<file path="config.mk">
export PLATFORM = ihp-sg13g2
export DESIGN_NAME = mv_cmd_unpacker
export DESIGN_NICKNAME = d
export VERILOG_FILES = /design/src/rtl/mv_cmd_unpacker.sv
export SDC_FILE = /design/constraint.sdc
export NUM_CORES = 1
export LEC_CHECK = 0
export BUFFER_PORTS_ARGS = -buffer_cell sg13g2_buf_2
export CAP_MARGIN = 20
export CORE_MARGIN = 24
export CORE_UTILIZATION = 35
export CTS_BUF_LIST = sg13g2_buf_16
export DETAILED_ROUTE_END_ITERATION = 6
export GPL_ROUTABILITY_DRIVEN = 0
export SYNTH_ARGS = -nofsm -noshare
export SYNTH_HDL_FRONTEND = slang
export SYNTH_SLANG_ARGS = --single-unit
</file>
<file path="constraint.sdc">
create_clock -name clk -period 1.5 [get_ports clk]
set_input_delay 0.075 -clock clk [delete_from_list [all_inputs] [get_ports clk]]
set_output_delay 0.075 -clock clk [all_outputs]
set_load 0.005 [all_outputs]
</file>
<file path="src/rtl/mv_cmd_unpacker.sv">
// Command stream unpacker feeding the 4x4 FP32 matrix-vector multiplier.
// Latency: last payload word accepted at edge N -> m_valid / in_valid during the cycle after N.
// Backpressure: s_ready depends on state only; it drops for the commit cycle and while a vertex waits on in_ready.
module mv_cmd_unpacker #(
  parameter int IDW  = 8,
  parameter int CNTW = 16
) (
  input  logic            clk,
  input  logic            rst,
  input  logic            s_valid,
  output logic            s_ready,
  input  logic [31:0]     s_data,
  output logic            m_valid,
  output logic [31:0]     m00_o,
  output logic [31:0]     m01_o,
  output logic [31:0]     m02_o,
  output logic [31:0]     m03_o,
  output logic [31:0]     m10_o,
  output logic [31:0]     m11_o,
  output logic [31:0]     m12_o,
  output logic [31:0]     m13_o,
  output logic [31:0]     m20_o,
  output logic [31:0]     m21_o,
  output logic [31:0]     m22_o,
  output logic [31:0]     m23_o,
  output logic [31:0]     m30_o,
  output logic [31:0]     m31_o,
  output logic [31:0]     m32_o,
  output logic [31:0]     m33_o,
  output logic            in_valid,
  input  logic            in_ready,
  output logic [IDW-1:0]  in_vertex_id,
  output logic [31:0]     vx,
  output logic [31:0]     vy,
  output logic [31:0]     vz,
  output logic [31:0]     vw,
  output logic            err_bad_op,
  output logic [CNTW-1:0] vtx_count
);

  typedef enum logic [2:0] {
    ST_HDR,
    ST_MAT,
    ST_MCOMMIT,
    ST_VTX,
    ST_ISSUE
  } state_t;

  localparam logic [3:0] OP_LOAD_MATRIX = 4'h1;
  localparam logic [3:0] OP_VERTEX      = 4'h2;

  state_t          state_q, state_d;
  logic [3:0]      cnt_q, cnt_d;
  logic [31:0]     shadow_q [16];
  logic [31:0]     mat_q    [16];
  logic [31:0]     vtx_q    [4];
  logic [IDW-1:0]  id_q;
  logic            err_q;
  logic [CNTW-1:0] vcnt_q;
  logic            acc;
  logic [3:0]      opcode;

  assign opcode   = s_data[31:28];
  assign acc      = s_valid && s_ready;
  assign m_valid  = (state_q == ST_MCOMMIT);
  assign in_valid = (state_q == ST_ISSUE);

  // State and word-counter registers.
  always_ff @(posedge clk) begin
    if (rst) begin
      state_q <= ST_HDR;
      cnt_q   <= 4'd0;
    end else begin
      state_q <= state_d;
      cnt_q   <= cnt_d;
    end
  end

  // Next-state decode; s_ready is driven from the current state alone.
  always_comb begin
    state_d = state_q;
    cnt_d   = cnt_q;
    s_ready = 1'b0;
    case (state_q)
      ST_HDR: begin
        s_ready = 1'b1;
        if (s_valid) begin
          cnt_d = 4'd0;
          if (opcode == OP_LOAD_MATRIX) begin
            state_d = ST_MAT;
          end else if (opcode == OP_VERTEX) begin
            state_d = ST_VTX;
          end
        end
      end
      ST_MAT: begin
        s_ready = 1'b1;
        if (s_valid) begin
          cnt_d = cnt_q + 4'd1;
          if (cnt_q == 4'd15) begin
            state_d = ST_MCOMMIT;
          end
        end
      end
      ST_MCOMMIT: begin
        state_d = ST_HDR;
      end
      ST_VTX: begin
        s_ready = 1'b1;
        if (s_valid) begin
          cnt_d = cnt_q + 4'd1;
          if (cnt_q == 4'd3) begin
            state_d = ST_ISSUE;
            cnt_d   = 4'd0;
          end
        end
      end
      ST_ISSUE: begin
        if (in_ready) begin
          state_d = ST_HDR;
        end
      end
      default: begin
        state_d = ST_HDR;
      end
    endcase
  end

  // Payload capture, atomic matrix commit, error flag and vertex counter.
  always_ff @(posedge clk) begin
    if (rst) begin
      for (int i = 0; i < 16; i++) begin
        shadow_q[i] <= '0;
        mat_q[i]    <= '0;
      end
      for (int i = 0; i < 4; i++) begin
        vtx_q[i] <= '0;
      end
      id_q   <= '0;
      err_q  <= 1'b0;
      vcnt_q <= '0;
    end else begin
      if (acc && state_q == ST_HDR) begin
        if (opcode == OP_VERTEX) begin
          id_q <= s_data[IDW-1:0];
        end else if (opcode != OP_LOAD_MATRIX) begin
          err_q <= 1'b1;
        end
      end
      if (acc && state_q == ST_MAT) begin
        shadow_q[cnt_q] <= s_data;
        // The final word bypasses the shadow so the whole matrix becomes
        // visible together with m_valid in the commit cycle.
        if (cnt_q == 4'd15) begin
          for (int i = 0; i < 15; i++) begin
            mat_q[i] <= shadow_q[i];
          end
          mat_q[15] <= s_data;
        end
      end
      if (acc && state_q == ST_VTX) begin
        vtx_q[cnt_q[1:0]] <= s_data;
      end
      if (in_valid && in_ready) begin
        vcnt_q <= vcnt_q + CNTW'(1);
      end
    end
  end

  assign m00_o = mat_q[0];
  assign m01_o = mat_q[1];
  assign m02_o = mat_q[2];
  assign m03_o = mat_q[3];
  assign m10_o = mat_q[4];
  assign m11_o = mat_q[5];
  assign m12_o = mat_q[6];
  assign m13_o = mat_q[7];
  assign m20_o = mat_q[8];
  assign m21_o = mat_q[9];
  assign m22_o = mat_q[10];
  assign m23_o = mat_q[11];
  assign m30_o = mat_q[12];
  assign m31_o = mat_q[13];
  assign m32_o = mat_q[14];
  assign m33_o = mat_q[15];

  assign in_vertex_id = id_q;
  assign vx           = vtx_q[0];
  assign vy           = vtx_q[1];
  assign vz           = vtx_q[2];
  assign vw           = vtx_q[3];
  assign err_bad_op   = err_q;
  assign vtx_count    = vcnt_q;

endmodule

</file>
# Yosys cells after proc, flatten, opt, wreduce, memory -nomap -nowiden
# Memory sizes are Yosys's and may differ from the RTL's.
# Index checks and enable logic that the tools add are counted.
[totals]
ramBits = 1152
out_inout_bits = 668
input_bits = 36
memories = 3
regBits = 32
elab_cells = 106
[mem_list]
columns = ["name", "depth", "width", "read_ports", "rd_ports_with_merged_regs", "write_ports", "line", "source"]
rows = [
  ["mat_q", 16, 32, 16, 0, 16, "55", "logic [31:0] mat_q [16];"],
  ["shadow_q", 16, 32, 15, 0, 16, "54", "logic [31:0] shadow_q [16];"],
  ["vtx_q", 4, 32, 4, 0, 4, "56", "logic [31:0] vtx_q [4];"],
]
[classes]
eq_ne = 16
n_addsub = 2
reduce_logical = 14
bitwise_logic = 17
n_mux = 49
[ops]
columns = ["operator", "count"]
rows = [
  ["two-way mux 32 bit", 18],
  ["OR reduction 32 bit", 2],
  ["two-way mux 3 bit", 8],
  ["two-way mux 4 bit", 5],
  ["adder 16 x 1 -> 16 bit (second input constant)", 1],
  ["bitwise OR 1 bit", 16],
  ["two-way mux 1 bit", 15],
  ["one-hot mux 3 bit (4 select lines)", 1],
  ["one-hot mux 4 bit (3 select lines)", 1],
  ["equality test 4 x 2 -> 1 bit (second input constant)", 2],
  ["inequality test 2 bit (second input constant)", 4],
  ["AND reduction 7 bit", 1],
  ["equality test 3 x 2 -> 1 bit (second input constant)", 2],
  ["logical AND 1 bit", 5],
  ["adder 4 x 1 -> 4 bit (second input constant)", 1],
  ["equality test 4 x 1 -> 1 bit (second input constant)", 1],
  ["equality test 4 bit (second input constant)", 1],
  ["inequality test 2 x 1 -> 1 bit (second input constant)", 2],
  ["inequality test 4 x 1 -> 1 bit (second input constant)", 1],
  ["AND reduction 4 bit", 1],
  ["equality test 3 x 1 -> 1 bit (second input constant)", 1],
  ["equality test 3 bit (second input constant)", 1],
  ["logical NOT 3 bit", 1],
  ["inequality test 3 bit (second input constant)", 1],
  ["other kinds (6)", 6],
]

# Depth between registers and ports, before layout
# Gate-level depths: netlist (run 1).
[logic_depth]
word_depth = 10
ltp_mapped = 9
mapped_depth_nobuf = 4

# Worst setup path before layout (run 1)
# OpenSTA, ideal clock, no wires.
[synth_timing]
path_type = "reg-to-reg"
from = "register state_q[2]"
to = "memory shadow_q[10][30]"
setup_slack_ns = 0.260
period_less_slack_ns = 1.240
required_ns = 1.378
setup_time_ns = 0.122
n_path_buf = 5
stages_incl_launch_ff = 10
arrival_ns = 1.118
path_cell_list = "dfrbpq_1 > buf_4 > nand3b_1 > buf_4 > or4_1 > buf_4 > nor2_1 > buf_2 > buf_8 > mux2_1"
[synth_lines]
columns = ["item", "line", "source"]
rows = [
  ["from (decl)", "52", "state_t state_q, state_d;"],
  ["from (signal assigned)", "74", "state_q <= state_d;"],
  ["to (decl)", "54", ""],
]

==> results.ini, run 1 <==
[pwr]
ir_drop_mv=30.2
p_sw_share_pct=15.4
comb_power_share_pct=2.3
pwr_density_cell_nw_per_um2=608
seqPwrFrac_pct=56.6
netSwitchingPower_w=0.0114
clkPwrFrac_pct=41.0
p_leak_nw=9350
p_int_w=0.0623

[status]
status=finished with violations
violations=max-fanout violations

[cts]
h-tree-depth=5
cts_buffers=193
clk_pin_slew_ps=30
clock_path_buffers=4
clk_latency_ps=440
cts_tree=built
cts-root-buf=buf_16
cts.sinks=1152

[timing]
slew_violations=0
worstMarginPinSlew_ps=429
hold_violations=0
finalClockSkew_ps=18.4
finalCritPeriodShare_pct=93.9
setup_slack_ps=92.1
min_period_ps=1410
rsz0062_at_grt=yes
drv_fanout=3
setup_viol=0
fmax_ghz=0.710
maxSlewHeadroom_pct=82.9

[synth]
synth_top_area_cell=dfrbpq_1
synth_area_um2=90700
syn_area_per_cell_um2=17.7
ys_seq_area_share_pct=62.2
yosysTopAreaCellShare_pct=62.2
ys_ff_latch=1152
yosysWarnings=1
synth_cells=5123
synthTopCellsByArea=dfrbpq_1, nand2_1, o21ai_1
ys_types=32

[floorplan]
num_tap_cells=0
start_util_pct=35.2
die-area_um2=310000
die_h_um=557
core_area_um2=258000
num_rows=134
die_x_um=557
io_pins=704

[final_layout]
nets=7619
final_cells=7601
final_util_pct=47.0
drive_above_1_share_pct=18.8
finalInstanceArea_um2=121000
fill_cells=14800
area_delta_synth_final_pct=33.5

[detailed_routing]
num_vias=42100
drtIter0Drc=2550
drcViolationCount=0
dr.pass1.iters=5
avgRoutedWirePerCell_um=34.6
wl_um=263000
antenna_left=0
via_per_inst=5.53

[grt]
grtUsagemetal4_pct=0.252
grt_pass1_vias=41800
gr-total-overflow=0
grt_max_degree=17
grt_pass1_wl_um=361000
use_metal2_pct=24.9
grt_usage_pct=10.5
grt_busiest_layer=Metal2
grtUsagemetal3_pct=17.7
antenna_found_initial=7

[setup_path]
crit_type=flip-flop to flip-flop
cp-start-kind=flip-flop
rrSetupSlack_ps=90
worstPathMaxFanout=7
cp.required_ps=1810
crit_path_end_kind=flip-flop
critPathArrivalTime_ps=1720

[hold_path]
hp-class=input port to flip-flop

[placed_design]
place_ws_ps=-138
dp_hpwl_um=204000
io_buffer_count=703
place_inst=7318
placed_area_um2=108000

[run]
cap_violations=0

[cells by family (layout without fill, tap and decap cells)]
group                     after synthesis  count (layout)  share of synthesized area, %
and+or+nand+nor                      2151            2151                          18.2
AOI/OAI and AO/OA                    1238            1238                          12.4
DFF                                  1152            1152                          62.2
buffers and inverters                 512            1835                          5.84
muxes                                  63              63                          1.26
xor gates and xnor gates                6               6                        0.0960
other                                   1            1156                       0.00800
[area by class of cell]
class	instances	area (um^2)	share of cell area, %
repair buffers	1613	17400	14.4
multi-input cells	3458	29300	24.2
flip-flops and latches	1152	56400	46.6
clock buffers	209	9480	7.83
inverters	13	72.6	0.0599
diodes	4	21.8	0.0180
tie cells	1152	8360	6.90
[metal layers]
| layer | share of wire, % | routed length (um) |
|---|---|---|
| Metal5 | 0.10 | 273 |
| Metal4 | 3.1 | 8160 |
| Metal3 | 46 | 120000 |
| Metal2 | 51 | 135000 |
[synth_stat cells, drive strengths merged]
cell type  count
xor2           3
nor2b        202
and2           6
nand2       1738
nand3        112
a21oi        153
nand4          7
a21o           3
nor3           9
mux2          63
and3           3
and4           3
or4            9
dfrbpq      1152
nand3b         5
a22oi          2
a221oi         1
or3            6
nor4          11
tiehi          1
nand2b         6
o21ai       1079
nor2          31
inv           13
or2            3
buf          499
xnor2          3
[stage by stage]
stage	power [W]	setup TNS, ps	hold WS [ps]
floorplan	0.0428	0	236
global placement	0.0436	-410	269
detailed placement	0.0436	-1490	272
CTS	0.0737	0	3.48
global route	0.0751	-1520	14.9
finish	0.0736	0	56.6
[worst max-delay path: stages, from the launching register on]
cell and delay [ps]:
dfrbpq_1 210, or2_1 170, buf_2 120, or4_1 240, buf_2 100, buf_8 90, buf_4 100, buf_2 120
nand2_1 60, a21oi_1 70
[flip-flops by register name, summed over array words and instances, names as in the netlist]
name,flops
cnt_q,4
err_bad_op,1
in_vertex_id,8
vtx_q,128
shadow_q,480
state_q,3
mat_q,512
vtx_count,16
[cell usage in the layout (no fill, tap or decap), types with 2 or more instances in the layout]
master,instances
nand2b_1,4
a22oi_1,2
mux2_1,63
nor2_2,3
a21o_1,3
tiehi,1152
dfrbpq_1,1152
xnor2_1,3
and3_1,3
and2_1,6
nand2_2,65
or2_1,3
nand4_1,7
xor2_1,3
and4_1,3
nor3_1,6
buf_4,67
a21oi_1,148
buf_8,137
or4_1,8
nand3b_1,5
buf_16,237
buf_1,452
inv_1,12
antennanp,4
nor4_1,3
nor2_1,28
o21ai_1,1079
a21oi_2,5
buf_2,899
nor4_2,8
nand3_1,112
dlygate4sd3_1,30
nor3_2,3
or3_1,6
nor2b_1,202
nand2b_2,2
nand2_1,1673
[power groups by stage]
stage | clock network, W | registers [W] | logic [W]
final | 0.0302 | 0.0417 | 0.00172
after detailed placement | 0 | 0.0420 | 0.00161
after global routing | 0.0315 | 0.0417 | 0.00192
after global placement | 0 | 0.0420 | 0.00161
after floorplan | 0 | 0.0420 | 0.000802
after CTS | 0.0304 | 0.0417 | 0.00168
[timing repair]
action                                  4_1_cts  5_1_grt
endpoints found under the setup margin      240      682
hold endpoints to repair                     94        0
setup buffers                                 7       36
hold buffers                                 30        0
resized for setup                            54      323
pin swaps                                     3       20
cloned                                        0        0
[final timing paths]
check | from | cells past startpoint | endpoint
worst max-delay path | state_q[1]$_SDFFE_PP0P_ | 9 | mat_q[3][45]$_SDFFCE_PP0P_
worst min-delay path | s_data[24] | 3 | shadow_q[6][24]$_SDFFCE_PN0P_
worst max register to register | state_q[1]$_SDFFE_PP0P_ | 9 | mat_q[3][45]$_SDFFCE_PP0P_
worst min register to register | shadow_q[5][2]$_SDFFCE_PN0P_ | 2 | mat_q[1][34]$_SDFFCE_PN0P_
Note: power is estimated with default switching activity, not from simulation.
==> run 2: changes to the inputs <==
- CELL_PAD_IN_SITES_DETAIL_PLACEMENT: not set -> 0
- CELL_PAD_IN_SITES_GLOBAL_PLACEMENT: not set -> 1
- PLACE_DENSITY: not set -> 0.72
- RECOVER_POWER: not set -> 50
==> results.ini, run 2 (synthesis gave the netlist of run 1 again) <==
[setup_path]
crit_type=flip-flop to flip-flop
cp-start-kind=flip-flop
cp.required_ps=1800
crit_path_end_kind=flip-flop
worstPathMaxFanout=8
critPathArrivalTime_ps=1720

[grt]
gr-total-overflow=0
grt_pass1_wl_um=362000
antenna_found_initial=8
grt_max_degree=17
grt_usage_pct=10.6
grt_pass1_vias=41800

[final_layout]
layout_common_cells=nand2_1, buf_1, tiehi, dfrbpq_1, o21ai_1
area_delta_synth_final_pct=30.5
finalInstanceArea_um2=118000
nets=7595
largest_reg_flops=512
largest_registers=mat_q: 512 flops, shadow_q: 480 flops, vtx_q: 128 flops
max_flop_register=mat_q
drive_above_1_share_pct=8.46
layout_commonest_cell=nand2_1
fill_cells=15400

[detailed_routing]
num_vias=41100
wl_um=262000
drtIter0Drc=2184
dr.pass1.iters=4
antenna_left=0
avgRoutedWirePerCell_um=34.6
via_per_inst=5.43
drcViolationCount=0

[cts]
cts.sinks=1152
cts_buffers=193
clock_path_buffers=4
h-tree-depth=5
cts-root-buf=buf_16
clk_latency_ps=440
clk_pin_slew_ps=30
cts_tree=built

[placed_design]
io_buffer_count=703
place_ws_ps=-380
dp_hpwl_um=206000
placed_area_um2=109000

[pwr]
p_leak_nw=9340
pwr_density_cell_nw_per_um2=622
ir_drop_mv=30.0

[timing]
worstMarginPinSlew_ps=450
drv_fanout=1
fmax_ghz=0.701
rsz0062_at_grt=yes
min_period_ps=1430
slew_violations=0
finalClockSkew_ps=15.8
setup_slack_ps=73.6
hold_violations=0
maxSlewHeadroom_pct=82.1
finalCritPeriodShare_pct=95.1
setup_viol=0

[status]
status=finished with violations
violations=max-fanout violations

[floorplan]
io_pins=704
die_h_um=557
die-area_um2=310000
num_rows=134
core_area_um2=258000
start_util_pct=35.2
die_x_um=557
num_tap_cells=0

[run]
cap_violations=0

[hold_path]
hp-class=input port to flip-flop

==> run 2: changes by cell type in the layout (fill, tap and decap cells not counted), sizes merged <==
cell,previous run,this run
antennanp,4,2
buf,1792,1769
dlygate4sd3,30,29
==> run 2: critical path, stage by stage (launching register included) <==
cell	delay (ps)
dfrbpq_1	220
buf_4	110
nand3b_1	120
buf_1	140
nor4_2	180
buf_8	120
buf_2	100
buf_1	150
nand2_1	80
o21ai_1	50
==> run 2: path summary, 6_finish.rpt <==
path	from	end	slack, ps	depth (start not counted)
setup / recovery	cnt_q[1]$_SDFFE_PP0P_	shadow_q[5][19]$_SDFFCE_PN0P_	70	9
hold / removal	s_data[26]	shadow_q[3][26]$_SDFFCE_PN0P_	60	3
setup reg to reg	cnt_q[1]$_SDFFE_PP0P_	shadow_q[5][19]$_SDFFCE_PN0P_	70	9
hold reg to reg	shadow_q[1][22]$_SDFFCE_PN0P_	mat_q[0][54]$_SDFFCE_PN0P_	280	2
==> run 2: metal layers <==
| metal | wire [um] | vias up | GRT usage, % | part of all wire, % |
|---|---|---|---|---|
| Metal1 | - | 21500 | - | - |
| Metal2 | 132000 | 18900 | 24.5 | 50 |
| Metal3 | 124000 | 677 | 18.3 | 47 |
| Metal4 | 6100 | 8 | 0.216 | 2.3 |
| Metal5 | 117 | - | 0 | 0.045 |
==> run 2: stage by stage <==
| stage | hold slack [ps] | TNS, ps | utilization [%] | total power [W] | std cells |
|---|---|---|---|---|---|
| 2_1_floorplan | 236 | 0 | - | 0.0428 | 6274 |
| 3_3_place_gp | 267 | -448 | 42.1 | 0.0437 | 7312 |
| 3_5_place_dp | 272 | -9340 | 42.2 | 0.0437 | 7320 |
| 4_1_cts | 4.78 | 0 | 46.1 | 0.0739 | 7562 |
| 5_1_grt | 1.08 | -1940 | 45.9 | 0.0753 | 7573 |
| 6_report | 59.1 | 0 | 45.9 | 0.0737 | 7575 |
==> run 2: final cells by class <==
cell class / instances / area, um^2 / area share [%]
clock buffers: 209 / 9480 / 8.01
inverters: 13 / 72.6 / 0.0613
diodes: 2 / 10.9 / 0.00919
repair buffers: 1589 / 14900 / 12.6
tie cells: 1152 / 8360 / 7.06
multi-input cells: 3458 / 29100 / 24.6
flip-flops and latches: 1152 / 56400 / 47.7
==> run 2: power by group <==
part | internal (W) | total (W) | switching, W
Clock | 0.0203 | 0.0303 | 0.0100
Sequential | 0.0417 | 0.0417 | 0.0000197
Combinational | 0.000345 | 0.00172 | 0.00137
Total | 0.0623 | 0.0737 | 0.0114
==> run 2: what timing repair did <==
item | in CTS | in global routing
hold endpoints to repair | 151 | 0
hold buffers | 29 | 0
pin swaps | 4 | 13
gates resized for setup | 32 | 136
setup buffers | 6 | 13
setup endpoints to repair | 117 | 570
